==> config.mk <==
export PLATFORM = asap7
export DESIGN_NAME = screensaver_motion
export DESIGN_NICKNAME = d
export VERILOG_FILES = /design/src/rtl/screensaver_motion.sv
export SDC_FILE = /design/constraint.sdc
export NUM_CORES = 1
export LEC_CHECK = 0
export BUFFER_PORTS_ARGS = -buffer_cell BUFx3_ASAP7_75t_R
export CAP_MARGIN = 20
export CELL_PAD_IN_SITES_DETAIL_PLACEMENT = 0
export CELL_PAD_IN_SITES_GLOBAL_PLACEMENT = 1
export CORE_MARGIN = 1.5
export CORE_UTILIZATION = 41
export CORNER = TC
export DETAILED_ROUTE_END_ITERATION = 12
export PLACE_DENSITY_LB_ADDON = 0.1
export SYNTH_ARGS = -nofsm -noshare
export SYNTH_HDL_FRONTEND = slang
export SYNTH_SLANG_ARGS = --single-unit
==> constraint.sdc <==
# times in ps, capacitances in fF
create_clock -name clk_25_175 -period 240 [get_ports clk_25_175]
set_input_delay 48 -clock clk_25_175 [delete_from_list [all_inputs] [get_ports clk_25_175]]
set_output_delay 48 -clock clk_25_175 [all_outputs]
set_load 0.5 [all_outputs]
==> src/rtl/screensaver_motion.sv <==
// rtl/screensaver_motion.sv - per-frame bouncing-logo position and tint controller
// Optional SCREENSAVER_SPEEDUP_EN: corner hits raise the step size, saturating at 8.
module screensaver_motion #(
  parameter int H_ACTIVE = 640,
  parameter int V_ACTIVE = 480,
  parameter int LOGO_W   = 128,
  parameter int LOGO_H   = 64,
  parameter int SPEED    = 2,
  parameter int X_INIT   = 100,
  parameter int Y_INIT   = 50
) (
  input  logic        clk_25_175,
  input  logic        rst,
  input  logic        frame_start,
  input  logic        pause,
  output logic [9:0]  logo_x,
  output logic [9:0]  logo_y,
  output logic [11:0] tint,
  output logic        bounce,
  output logic        corner_hit,
  output logic        busy
);

  localparam logic [10:0] XMAX = 11'(H_ACTIVE - LOGO_W);
  localparam logic [10:0] YMAX = 11'(V_ACTIVE - LOGO_H);

  typedef enum logic [1:0] {IDLE, UPD_X, UPD_Y, COLOR} state_t;

  state_t      state_q, state_d;
  logic [9:0]  x_q, x_d, y_q, y_d;
  logic        dx_q, dx_d, dy_q, dy_d;   // 1 = moving towards 0
  logic        hx_q, hx_d, hy_q, hy_d;
  logic [2:0]  pal_q, pal_d;
  logic        bounce_q, bounce_d, corner_q, corner_d, busy_q, busy_d;
  logic [9:0]  step;

`ifdef SCREENSAVER_SPEEDUP_EN
  logic [3:0]  spd_q, spd_d;
  assign step = {6'd0, spd_q};
`else
  assign step = 10'(SPEED);
`endif

  always_ff @(posedge clk_25_175 or posedge rst) begin
    if (rst) begin
      state_q  <= IDLE;
      x_q      <= 10'(X_INIT);
      y_q      <= 10'(Y_INIT);
      dx_q     <= 1'b0;
      dy_q     <= 1'b0;
      hx_q     <= 1'b0;
      hy_q     <= 1'b0;
      pal_q    <= 3'd0;
      bounce_q <= 1'b0;
      corner_q <= 1'b0;
      busy_q   <= 1'b0;
`ifdef SCREENSAVER_SPEEDUP_EN
      spd_q    <= 4'(SPEED);
`endif
    end else begin
      state_q  <= state_d;
      x_q      <= x_d;
      y_q      <= y_d;
      dx_q     <= dx_d;
      dy_q     <= dy_d;
      hx_q     <= hx_d;
      hy_q     <= hy_d;
      pal_q    <= pal_d;
      bounce_q <= bounce_d;
      corner_q <= corner_d;
      busy_q   <= busy_d;
`ifdef SCREENSAVER_SPEEDUP_EN
      spd_q    <= spd_d;
`endif
    end
  end

  always_comb begin
    state_d  = state_q;
    x_d      = x_q;
    y_d      = y_q;
    dx_d     = dx_q;
    dy_d     = dy_q;
    hx_d     = hx_q;
    hy_d     = hy_q;
    pal_d    = pal_q;
    bounce_d = 1'b0;
    corner_d = 1'b0;
    busy_d   = busy_q;
`ifdef SCREENSAVER_SPEEDUP_EN
    spd_d    = spd_q;
`endif
    case (state_q)
      IDLE: begin
        if (frame_start && !pause) begin
          state_d = UPD_X;
          busy_d  = 1'b1;
        end
      end
      UPD_X: begin
        // Edge tests run at 11 bits so x+step cannot wrap.
        if (!dx_q) begin
          if (({1'b0, x_q} + {1'b0, step}) >= XMAX) begin
            x_d  = XMAX[9:0];
            dx_d = 1'b1;
            hx_d = 1'b1;
          end else begin
            x_d = x_q + step;
          end
        end else begin
          if (x_q <= step) begin
            x_d  = 10'd0;
            dx_d = 1'b0;
            hx_d = 1'b1;
          end else begin
            x_d = x_q - step;
          end
        end
        state_d = UPD_Y;
      end
      UPD_Y: begin
        if (!dy_q) begin
          if (({1'b0, y_q} + {1'b0, step}) >= YMAX) begin
            y_d  = YMAX[9:0];
            dy_d = 1'b1;
            hy_d = 1'b1;
          end else begin
            y_d = y_q + step;
          end
        end else begin
          if (y_q <= step) begin
            y_d  = 10'd0;
            dy_d = 1'b0;
            hy_d = 1'b1;
          end else begin
            y_d = y_q - step;
          end
        end
        state_d = COLOR;
      end
      default: begin
        if (hx_q || hy_q) begin
          pal_d    = pal_q + 3'd1;
          bounce_d = 1'b1;
        end
        if (hx_q && hy_q) begin
          corner_d = 1'b1;
`ifdef SCREENSAVER_SPEEDUP_EN
          if (spd_q < 4'd8) spd_d = spd_q + 4'd1;
`endif
        end
        hx_d    = 1'b0;
        hy_d    = 1'b0;
        busy_d  = 1'b0;
        state_d = IDLE;
      end
    endcase
  end

  always_comb begin
    case (pal_q)
      3'd0:    tint = 12'hF00;
      3'd1:    tint = 12'hF80;
      3'd2:    tint = 12'hFF0;
      3'd3:    tint = 12'h0F0;
      3'd4:    tint = 12'h0FF;
      3'd5:    tint = 12'h00F;
      3'd6:    tint = 12'hF0F;
      default: tint = 12'hFFF;
    endcase
  end

  assign logo_x     = x_q;
  assign logo_y     = y_q;
  assign bounce     = bounce_q;
  assign corner_hit = corner_q;
  assign busy       = busy_q;

endmodule

**After elaboration in Yosys (flattened, before gate mapping)**

Index checks and enable logic that the tools add are counted.

- Flip-flop bits (word level): 32
- Input bits: 4
- Output and inout port bits: 35
- Word-level logic and storage cells: 82

- Add/sub/neg operators: 7
- Magnitude comparators: 4
- Eq/ne operators: 13
- Multiplexer cells: 29
- Bitwise gates (word level): 4
- Reduce and logical (&&, ||, !) cells: 14

Operators by type and width:

| cell | count |
|---|---|
| one-hot mux 12 bit (7 select lines) | 1 |
| 2-to-1 mux 10 bit | 6 |
| adder 10 x 2 -> 11 bit, second input constant | 2 |
| adder 10 x 2 -> 10 bit, second input constant | 2 |
| <= comparator 10 x 2 -> 1 bit, second input constant | 2 |
| subtractor 10 x 2 -> 10 bit, second input constant | 2 |
| 2-to-1 mux 1 bit | 17 |
| inequality test 3 bit, second input constant | 4 |
| greater-or-equal comparator 11 x 10 -> 1 bit, second input constant | 1 |
| greater-or-equal comparator 11 x 9 -> 1 bit, second input constant | 1 |
| equality test 3 bit, second input constant | 3 |
| equality test 3 x 2 -> 1 bit, second input constant | 2 |
| one-hot mux 1 bit (2 select lines) | 3 |
| one-hot mux 2 bit (3 select lines) | 1 |
| AND reduction 3 bit | 2 |
| OR reduction 2 bit | 3 |
| NOT 1 bit | 4 |
| AND reduction 2 bit | 2 |
| adder 3 x 1 -> 3 bit, second input constant | 1 |
| equality test 3 x 1 -> 1 bit, second input constant | 1 |
| zero test 3 bit | 1 |
| OR reduction 3 bit | 1 |
| equality test 2 x 1 -> 1 bit, second input constant | 1 |
| equality test 2 bit, second input constant | 1 |
| other kinds (6) | 7 |

**Longest topological paths before layout**

Gate-level depths: netlist of the first run.

- Word-level depth: 5
- Depth in mapped cells: 6
- Mapped depth without buffers: 4

**Worst setup path before layout of the first run**

Ideal clock, no wire load.

- Path kind: reg2reg
- From: register y_q[4], in the netlist logo_y[4]
- To: register y_q[7], in the netlist logo_y[7]
- Setup time: 8.5 ps
- Data arrival time: 238.2 ps
- Required time: 231.5 ps
- Path slack: -6.8 ps
- Stages on the path, launching flop included: 6
- Buffers on the path: 1
- Period minus slack after synthesis: 246.8 ps
- Cell sequence: DFFASRHQNx1 BUFx6f OR5x1 OR5x1 AND4x1 OA22x2

- Cells in the longest elaborated chain, start to end: 4
- Elaborated cells on any way between the ends: 8
- Those cells by class: 3 x add/sub; 2 x order compare; 3 x mux

Ends and longest elaborated chain:

| element | line | source |
|---|---|---|
| start: declaration | 30 | `logic [9:0] x_q, x_d, y_q, y_d;` |
| start signal: assignment | 48 | `y_q <= 10'(Y_INIT);` |
| start signal: assignment | 63 | `y_q <= y_d;` |
| adder 10 x 2 -> 11 bit | 123 | `if (({1'b0, y_q} + {1'b0, step}) >= YMAX) begin` |
| greater-or-equal comparator 11 x 9 -> 1 bit | 123 |  |
| 2-to-1 mux 10 bit | 123 |  |
| 2-to-1 mux 10 bit * | 122 | `if (!dy_q) begin` |

Every way passes the cells marked *; elsewhere a longest branch is shown, timed or not.
A chain may end at the register's enable or synchronous reset.

**Worst setup path in the final report of the first run**

- From: register pal_q[2]
- To: output tint[7]

- Cells in the longest elaborated chain, start to end: 2
- Elaborated cells on any way between the ends: 8
- Those cells by class: 6 x eq/ne; 1 x mux; 1 x reduce/logical

Ends and longest elaborated chain:

| element | line | source |
|---|---|---|
| start: declaration | 33 | `logic [2:0] pal_q, pal_d;` |
| start signal: assignment | 68 | `pal_q <= pal_d;` |
| equality test 3 bit (tied with other cells) | 161 | `case (pal_q)` |
| one-hot mux 12 bit (7 select lines) * | 161 |  |
| end: declaration | 18 | `output logic [11:0] tint,` |

Marked as above.

==> results.cfg, run 1 <==
[cts]
clkLatencyLatePin_ps = 51
cts_root_buf = BUFx2
cts_tree = built
cts_max_level = 2
cts_sinks = 30
hold_buffers = 0
cts.clk_slew.worst_paths_ps = 27
cts_buffers = 5
cts_buffer_depth = 2

[setup_path]
cp_data_required_time_ps = 192
setup.worst_path.start_class = register
crit_type = reg2out
critPathTopFamily = flip-flops
cp_max_fo = 3
path_buf_inv = 2
worst_r2r_endpoint = logo_y[7]
timing.rr.start = logo_y[2]
crit_chain = BUFx3, XOR2x2, OA21x2, BUFx3
cp_common_cell = BUFx3
cp_slowest_cell = DFFASRHQNx1
reg2reg_slack_ps = -7
max_stage_delay_ps = 68
r2r_cells = 4
end_kind = output port
arrival_ps = 212

[drt]
drc_errors = 0
drtPass1Iterations = 3
ant_nets = 0
route.m3.wl_um = 355
routed-wl-m4_um = 67
drt-vias-per-instance = 6.464
wire_per_inst_um = 1.730
wl_m2_um = 295
drtIter0Drc = 75
routed-via-count = 2773
totalWireLength_um = 742

[layout]
area_growth_pct = 34.79
finish.net_count = 370
layout-drive-gt1-share_pct = 49.04
n_antenna_cell = 0
utilization_pct = 57.39

[sta]
final_max_slew_viol_count = 0
final-hold-violation-count = 0
min_period_ps = 260.2
holdWs_ps = 23.88
max_freq_mhz = 3843
setup_violations = 15
worst_pin_slew_ps = 139.5
finalClockSkew_ps = 4.453
slew_headroom_pct = 56.41
rsz0062_at_grt = true
worst_slack_ps = -20.18
fin_crit_sh_pct = 108.4

[synthesis]
yosysWarnings = 1
synthCells = 254
synth_top_area_share_pct = 34.70
yosysTopAreaCell = DFFASRHQNx1
yosysSeqAreaShare_pct = 34.70
synth_cell_types = 41
async_flop_share_pct = 100.0
ys.flop_type = DFFASRHQNx1
ys_ff_latch = 30
syn-cell-area_um2 = 32.78
synth_area_leaders = DFFASRHQNx1, AO21x1, INVx1
syn_area_per_cell_um2 = 0.1290

[min_path]
min-delay-path-class = in2async

[global_route]
grt_pass1_wl_um = 1197
grt_pass1_vias = 2476
gr-total-overflow = 0
grt.total_usage_pct = 6.563
grt_max_degree = 18

[status]
status = finished, violations left
violations = negative setup slack

[power]
powerDensity_nw_per_um2 = 23480
p_leak_nw = 40.88
peakVddDrop_uv = 6332

[placement]
port_buffers = 36
gp_congestion = 0.5584
dp_hpwl_um = 563.1

[die]
die_y_um = 11.94
row_count = 32
initial_core_util_pct = 42.58
core_um2 = 76.98
ios = 39
die_area_um2 = 142.6
die_x_um = 11.94

[flow_run]
drv_cap = 0
-- placed cells by master (no fill, tap or decap), drive strengths merged, types with 8 or more instances in the layout --
cell,count
OR3,14
NAND2,8
AO21,19
TIEHI,30
AND4,12
XNOR2,8
BUF,109
DFFASRHQN,30
OA211,8
AND3,10
AND2,14
AOI21,9
OA21,9
INV,35
-- cell families (layout without fill, tap and decap cells) --
logic type	Yosys count	after routing	synth area share (%)
buffers and inverters	63	144	12.50
AND/OR/NAND/NOR	83	83	24.47
flip-flops	30	30	34.70
XOR/XNOR	9	9	4.404
other	2	32	0.2669
AO/OA/AOI/OAI	67	67	23.67
-- power breakdown --
part / total [mW] / switching [mW] / leakage [nW] / internal, mW
Sequential: 0.233 / 0.0448 / 4.94 / 0.188
Clock: 0.0834 / 0.0482 / 0.580 / 0.0352
Combinational: 0.721 / 0.313 / 35.4 / 0.408
Total: 1.04 / 0.406 / 40.9 / 0.631
-- worst register-to-register path, delay by kind of cell (launching register included) --
family	cells	stage delay, ps
AO/OA/AOI/OAI	1	24
flip-flops	1	81
AND/OR/NAND/NOR	3	138
-- layout make-up --
type	count	area (µm²)
clock buffers	6	0.5395
tie cells	32	1.400
repair buffers	103	9.419
multi-input cells	159	17.70
well taps	64	1.866
flip-flops and latches	30	11.37
fillers	451	32.81
inverters	35	1.881
-- per-stage QoR --
| stage | instance area [µm²] | setup TNS (ps) | worst slack (ps) | power (mW) | std cells |
|---|---|---|---|---|---|
| final | 44.18 | -161.0 | -20.18 | 1.037 | 429 |
| after global routing | 44.18 | -285.8 | -28.71 | 1.078 | 429 |
| after CTS | 42.76 | -180.2 | -27.49 | 1.001 | 419 |
| after detailed placement | 40.49 | -0.03922 | -0.03922 | 0.8586 | 397 |
| after global placement | 40.49 | -1.682 | -0.9065 | 0.8584 | 397 |
| after floorplan | 34.26 | -10.02 | -3.188 | 0.6984 | 284 |
-- cell usage after synthesis, types with 6 or more instances --
cell type	n
AND5x1	6
INVx1	34
AND3x1	10
DFFASRHQNx1	30
BUFx2	18
OA21x2	9
AND2x2	13
NAND2x1	8
AO221x1	6
AND4x1	11
OR3x1	14
XNOR2x2	8
AO21x1	18
OA211x2	8
AOI21x1	9
-- registers in the layout (all words and copies together), names as in the netlist --
signal	count
dx_q	1
corner_hit	1
dy_q	1
state_q	2
bounce	1
logo_x	9
hy_q	1
hx_q	1
logo_y	9
pal_q	3
busy	1
-- routing by layer --
metal | GRT usage (%) | share of wire (%)
M7 | 0 | 0
M3 | 12.69 | 48
M6 | 0 | 0
M2 | 15.63 | 40
M5 | 1.739 | 3.2
M4 | 1.975 | 9.0
-- worst max-delay path by stage --
stage	depth (start not counted)	endpoint	slack [ps]	start
floorplan	4	logo_y[7]	-3	logo_y[3]
global placement	4	logo_y[7]	-0.9	logo_y[2]
detailed placement	4	logo_y[8]	-0.04	logo_y[4]
CTS	4	tint[7]	-27	pal_q[1]
global route	4	tint[7]	-29	pal_q[1]
finish	4	tint[7]	-20	pal_q[2]
-- repair_timing --
item	CTS	global route
setup buffers	16	13
pin swaps	12	21
resized for setup	14	16
endpoints found under the setup margin	25	42
cloned	0	0
Power figures use the tool's default switching activity.
==> run 2, diff against run 1 <==
--- a/config.mk
+++ b/config.mk
@@ -6,11 +6,10 @@
 export NUM_CORES = 1
 export LEC_CHECK = 0
 export BUFFER_PORTS_ARGS = -buffer_cell BUFx3_ASAP7_75t_R
-export CAP_MARGIN = 20
 export CELL_PAD_IN_SITES_DETAIL_PLACEMENT = 0
 export CELL_PAD_IN_SITES_GLOBAL_PLACEMENT = 1
 export CORE_MARGIN = 1.5
-export CORE_UTILIZATION = 41
+export CORE_UTILIZATION = 45
 export CORNER = TC
 export DETAILED_ROUTE_END_ITERATION = 12
 export PLACE_DENSITY_LB_ADDON = 0.1
==> constraint.sdc (replaced) <==
# times in ps, capacitances in fF
create_clock -name clk_25_175 -period 285 [get_ports clk_25_175]
set_input_delay 57 -clock clk_25_175 [delete_from_list [all_inputs] [get_ports clk_25_175]]
set_output_delay 57 -clock clk_25_175 [all_outputs]
set_load 0.5 [all_outputs]
==> run 2 against run 1 <==
Compared with the run above:
- the run now ends clean
- design area fell by 11%
- clock-buffer cell count rose by 1
- clock skew rose by 0.32 ps
- worst hold slack improved by 13 ps
- register-to-register slack improved by 26 ps
- non-clock buffer count fell by 47
- clock power rose by 9.1%
==> results.cfg, run 2 (synthesis gave the netlist of run 1 again) <==
[power]
combinationalPowerShare_pct = 60.9
seqPwrFrac_pct = 27.3
powerDensity_nw_per_um2 = 19690
peakVddDrop_uv = 5055
p_clk_share_pct = 11.8
switchingPower_mw = 0.3121
p_leak_nw = 31.70
power_mw = 0.7709
swShare_pct = 40.48
p_int_mw = 0.4588

[setup_path]
cp_max_fo = 6
critPathTopFamily = flip-flops
crit_type = reg2out
path_buf_inv = 1
cp_data_required_time_ps = 228
r2r_cells = 4
setup.worst_path.start_class = register
crit_chain = AND2x2, XNOR2x2, BUFx3
end_kind = output port
max_stage_delay_ps = 81
cp_slowest_cell = DFFASRHQNx1
crit_cells = 3
arrival_ps = 216

[global_route]
grt_pass1_vias = 2292
gr-total-overflow = 0
grt_pass1_wl_um = 1109
grt.total_usage_pct = 6.196
grt_max_degree = 19

[cts]
hold_buffers = 0
cts_max_level = 2
cts.clk_slew.worst_paths_ps = 30
cts_buffer_depth = 2
clkLatencyLatePin_ps = 51
cts_sinks = 30
cts_tree = built
cts_root_buf = BUFx2
cts_buffers = 5

[sta]
fin_crit_sh_pct = 95.80
final_max_slew_viol_count = 0
max_freq_mhz = 3662
rsz0062_at_grt = false
final-hold-violation-count = 0
setup_violations = 0
slew_headroom_pct = 50.62
holdWs_ps = 36.72
worst_pin_slew_ps = 158.0
min_period_ps = 273.0
totalNegativeSetupSlack_ps = 0
finalClockSkew_ps = 4.773

[drt]
totalWireLength_um = 667
drtPass1Iterations = 2
drtIter0Drc = 100
ant_nets = 0
routed-via-count = 2603
drt-vias-per-instance = 6.814
wire_per_inst_um = 1.746
drc_errors = 0

[layout]
multi_input_area_um2 = 17.22
design_area_um2 = 39.15
n_antenna_cell = 0
layout_common_cells = BUFx3, INVx1, DFFASRHQNx1, TIEHIx1, AO21x1
fillers = 400
final_common_cell = BUFx3
area_growth_pct = 19.44
finish.net_count = 323
final_cells = 382
layout-drive-gt1-share_pct = 36.56
area.sequential_um2 = 11.37

[die]
row_count = 31
initial_core_util_pct = 46.19
die_area_um2 = 133.0
die_y_um = 11.53
ios = 39
core_um2 = 70.96
die_x_um = 11.53

[placement]
port_buffers = 36
place_area_um2 = 37.95
gp_congestion = 0.5415
place_inst = 370
dp_hpwl_um = 503

[status]
status = complete, no violations

[min_path]
min-delay-path-class = in2async

[flow_run]
drv_cap = 0
==> run 2: cell count changes in the layout (fill, tap and decap cells not counted), moves of 2 or more <==
cell | previous run | this run
INVx3 | 5 | 0
BUFx3 | 96 | 56
INVx2 | 9 | 1
AND2x2 | 11 | 13
INVx1 | 20 | 33
AND2x4 | 3 | 1
BUFx6f | 7 | 0
==> run 2: power by group through the flow <==
stage / registers (mW) / logic, mW / clock network, mW
4_1_cts: 0.211 / 0.463 / 0.0923
6_report: 0.210 / 0.470 / 0.0910
3_5_place_dp: 0.216 / 0.457 / 0
3_3_place_gp: 0.216 / 0.458 / 0
5_1_grt: 0.214 / 0.495 / 0.0955
2_1_floorplan: 0.190 / 0.396 / 0
==> run 2: routing by layer <==
metal	wire length [µm]	GRT usage [%]	part of all wire [%]	up-vias
M1	-	-	-	990
M2	258	13.99	39	1425
M3	331	12.41	50	155
M4	53	2.169	7.9	33
M5	23	1.534	3.4	0
M6	0	0	0	0
M7	0	0	0	-
==> run 2: worst reg2reg max path, delay by kind of cell (launching register included) <==
family / cells / stage delay [ps]
and+or+nand+nor: 2 / 109
DFF: 1 / 90
xor gates and xnor gates: 1 / 36
AOI/OAI and AO/OA: 1 / 29
==> run 2: stage by stage <==
| stage | worst slack [ps] | util [%] |
|---|---|---|
| after CTS | 1.677 | 54.80 |
| after global routing | 2.367 | 55.17 |
| after global placement | 26.77 | 53.48 |
| final | 11.96 | 55.17 |
| after floorplan | 38.25 | - |
| after detailed placement | 24.80 | 53.48 |
==> run 2: worst paths after layout <==
path                              from    endpoint  slack, ps
setup reg to reg             logo_y[1]   logo_y[8]         19
setup / recovery              pal_q[0]     tint[6]         12
hold reg to reg                   hy_q        hy_q         60
hold / removal                     rst   logo_y[2]         37
min in group clk_25_175    frame_start  state_q[0]         41
max in group asynchronous          rst        hy_q        159
==> run 2: layout make-up <==
cell class	instances	share of cell area (%)
clock buffer	7	1.899
clock inverter	1	0.2235
inverter	35	4.134
multi-input combinational	159	43.99
sequential	30	29.05
tap	62	4.618
tie	32	3.575
timing repair buffer	56	12.51
==> run 2: repair_timing <==
item	CTS	global route
gates resized for setup	1	0
setup endpoints to repair	7	4
setup buffers	1	3
cloned	0	0
==> run 3, diff against run 2 <==
--- a/config.mk
+++ b/config.mk
@@ -5,11 +5,12 @@
 export SDC_FILE = /design/constraint.sdc
 export NUM_CORES = 1
 export LEC_CHECK = 0
+export ABC_AREA = 1
 export BUFFER_PORTS_ARGS = -buffer_cell BUFx3_ASAP7_75t_R
 export CELL_PAD_IN_SITES_DETAIL_PLACEMENT = 0
 export CELL_PAD_IN_SITES_GLOBAL_PLACEMENT = 1
 export CORE_MARGIN = 1.5
-export CORE_UTILIZATION = 45
+export CORE_UTILIZATION = 46
 export CORNER = TC
 export DETAILED_ROUTE_END_ITERATION = 12
 export PLACE_DENSITY_LB_ADDON = 0.1
==> run 3 against run 2 <==
Compared with the run above:
- the flow now finishes with violations (negative setup slack)
- flip-flop and latch count unchanged
- clock power grew 1%
- total power increased by 45%
- critical path depth increased by 1
- clock-buffer cell count unchanged
- sequential share of layout area shrank 3.1 points
- fmax decreased by 4.7%
- wire length is 0.30% lower
- worst hold slack worse by 13 ps
- synthesized cell count up 5.5%
- design area up 12%
- area after synthesis grew 7.1%
- largest cell class unchanged
==> results.cfg, run 3 <==
[layout]
area.sequential_um2 = 11.37
layout_common_cells = BUFx3, INVx1, DFFASRHQNx1, TIEHIx1
finish.net_count = 365
design_area_um2 = 43.89
n_antenna_cell = 0
layout-drive-gt1-share_pct = 41.44
area_growth_pct = 25.00
final_common_cell = BUFx3
multi_input_area_um2 = 19.44
fillers = 443

[drt]
totalWireLength_um = 665
drtIter0Drc = 48
drtPass1Iterations = 2
drt-vias-per-instance = 5.781
wire_per_inst_um = 1.568
drc_errors = 0
routed-via-count = 2451
ant_nets = 0

[global_route]
grt_pass1_wl_um = 1094
grt_pass1_vias = 2369
grt.total_usage_pct = 6.086
grt_max_degree = 15
gr-total-overflow = 0

[die]
initial_core_util_pct = 48.25
core_um2 = 72.77
die_area_um2 = 137.7
ios = 39
die_y_um = 11.74
row_count = 31
die_x_um = 11.74

[cts]
hold_buffers = 0
cts_root_buf = BUFx2
cts_tree = built
cts_max_level = 2
cts_buffers = 5
clkLatencyLatePin_ps = 51
cts_sinks = 30
cts.clk_slew.worst_paths_ps = 32
cts_buffer_depth = 2

[setup_path]
max_stage_delay_ps = 75
worst_r2r_endpoint = logo_y[8]
setup.worst_path.start_class = register
r2r_cells = 9
end_kind = output port
crit_type = reg2out
cp_data_required_time_ps = 228
reg2reg_slack_ps = 6
critical_path.startpoint = pal_q[1]
endpoint = tint[9]
crit_chain = BUFx3, OA21x2, AO21x2, BUFx3
crit_cells = 4
arrival_ps = 230
cp_slowest_cell = DFFASRHQNx1
path_buf_inv = 2
timing.rr.start = logo_y[2]
critPathTopFamily = flip-flops
cp_max_fo = 4
cp_common_cell = BUFx3

[sta]
rsz0062_at_grt = true
holdWs_ps = 23.95
slew_headroom_pct = 53.28
worst_slack_ps = -1.656
fin_crit_sh_pct = 100.6
max_freq_mhz = 3489
final-hold-violation-count = 0
setup_violations = 4
final_max_slew_viol_count = 0
min_period_ps = 286.7
finalClockSkew_ps = 4.386
worst_pin_slew_ps = 149.5

[synthesis]
syn-cell-area_um2 = 35.11
synth_most_common_cell = INVx1
synth_compound_area_share_pct = 20.31
synth_area_leaders = DFFASRHQNx1, XOR2x2, AOI21x1
async_flop_share_pct = 100.0
synth_cell_types = 38
yosysTopAreaCell = DFFASRHQNx1
synthCells = 268
syn_area_per_cell_um2 = 0.1310
yosysSeqAreaShare_pct = 32.39
synth_comb_area_leader = simple AND/OR/NAND/NOR gates
yosysWarnings = 1
synth_xor_area_share_pct = 8.223
ys_ff_latch = 30
synth_top_area_share_pct = 32.39
yosys.area_share.simple_pct = 26.74
ys_top_cells_by_count = INVx1, DFFASRHQNx1, NAND2x1, NOR2x1
synth_fa_ha_area_share_pct = 0
ys.flop_type = DFFASRHQNx1

[power]
switchingPower_mw = 0.4714
p_leak_nw = 34.55
peakVddDrop_uv = 5309
combinationalPowerShare_pct = 68.9
power_mw = 1.117
powerDensity_nw_per_um2 = 25450
seqPwrFrac_pct = 22.8
p_clk_share_pct = 8.3
swShare_pct = 42.21
p_int_mw = 0.6453

[min_path]
hold_path_depth = 2
min-delay-path-class = in2reg

[status]
status = finished, violations left
violations = negative setup slack

[flow_run]
drv_cap = 0

[placement]
place_area_um2 = 41.90
dp_hpwl_um = 526
gp_congestion = 0.5415
port_buffers = 36
place_ws_ps = -5.465
-- run 3: changes by cell type after synthesis, moves of 7 or more --
cell / previous run / this run
NOR2x1: 4 / 22
XOR2x2: 1 / 18
AOI21x1: 9 / 17
XNOR2x2: 8 / 0
AND4x1: 11 / 4
OR3x1: 14 / 3
NAND2x1: 8 / 22
OAI21x1: 2 / 12
OA211x2: 8 / 0
-- run 3: per-layer routing --
metal | up-vias | routed length (µm) | part of all wire, % | global-route usage [%]
M1 | 994 | - | - | -
M2 | 1317 | 278 | 42 | 14.49
M3 | 112 | 311 | 47 | 11.60
M4 | 28 | 57 | 8.6 | 2.063
M5 | 0 | 19 | 2.9 | 1.529
M6 | 0 | 0 | 0 | 0
M7 | - | 0 | 0 | 0
-- run 3: stage by stage --
| step | instances | utilization, % | TNS, ps |
|---|---|---|---|
| 4_1_cts | 419 | 59.69 | -2.343 |
| 3_5_place_dp | 404 | 57.58 | -10.38 |
| 6_report | 424 | 60.31 | -6.441 |
| 2_1_floorplan | 298 | - | 0 |
| 5_1_grt | 424 | 60.31 | -78.13 |
| 3_3_place_gp | 404 | 57.58 | -1.522 |
-- run 3: logic make-up (layout without fill, tap and decap cells) --
kind of cell	Yosys count	after routing
AO/OA/AOI/OAI	65	65
XOR/XNOR	18	18
buffers and inverters	63	127
flip-flops	30	30
other	2	32
AND/OR/NAND/NOR	90	90
-- run 3: how the worst min path moves through the flow --
stage,startpoint,end,slack [ps]
after floorplan,hx_q,hx_q,63
after global placement,hx_q,hx_q,65
after detailed placement,hx_q,hx_q,66
after CTS,frame_start,busy,22
after global routing,frame_start,busy,20
final,frame_start,busy,24
-- run 3: worst register-to-register path: stages (launching register included) --
cell	delay (ps)
DFFASRHQNx1	64
BUFx6f	24
BUFx3	22
AND2x2	25
AND2x2	24
AND3x2	32
NAND2x1	16
OA21x2	27
NOR2x1	10
AO21x1	18
-- run 3: power by group through the flow --
stage          Sequential (mW)  Clock [mW]  Combinational, mW
6_report                 0.255      0.0922              0.770
4_1_cts                  0.255      0.0935              0.764
2_1_floorplan            0.257           0              0.576
3_3_place_gp             0.264           0              0.731
5_1_grt                  0.259      0.0974              0.811
3_5_place_dp             0.265           0              0.735
-- run 3: layout make-up --
| cell class | count | area share, % |
|---|---|---|
| Clock inverter | 1 | 0.1993 |
| Multi-Input combinational cell | 173 | 44.29 |
| Tie cell | 32 | 3.189 |
| Timing Repair Buffer | 77 | 15.88 |
| Clock buffer | 7 | 1.694 |
| Tap cell | 62 | 4.120 |
| Sequential cell | 30 | 25.91 |
| Inverter | 42 | 4.718 |
-- run 3: repair_timing --
item                       in CTS  in global routing
gates resized for setup         2                  1
setup endpoints to repair      11                 16
setup buffers                   7                  5
pin swaps                       4                  7
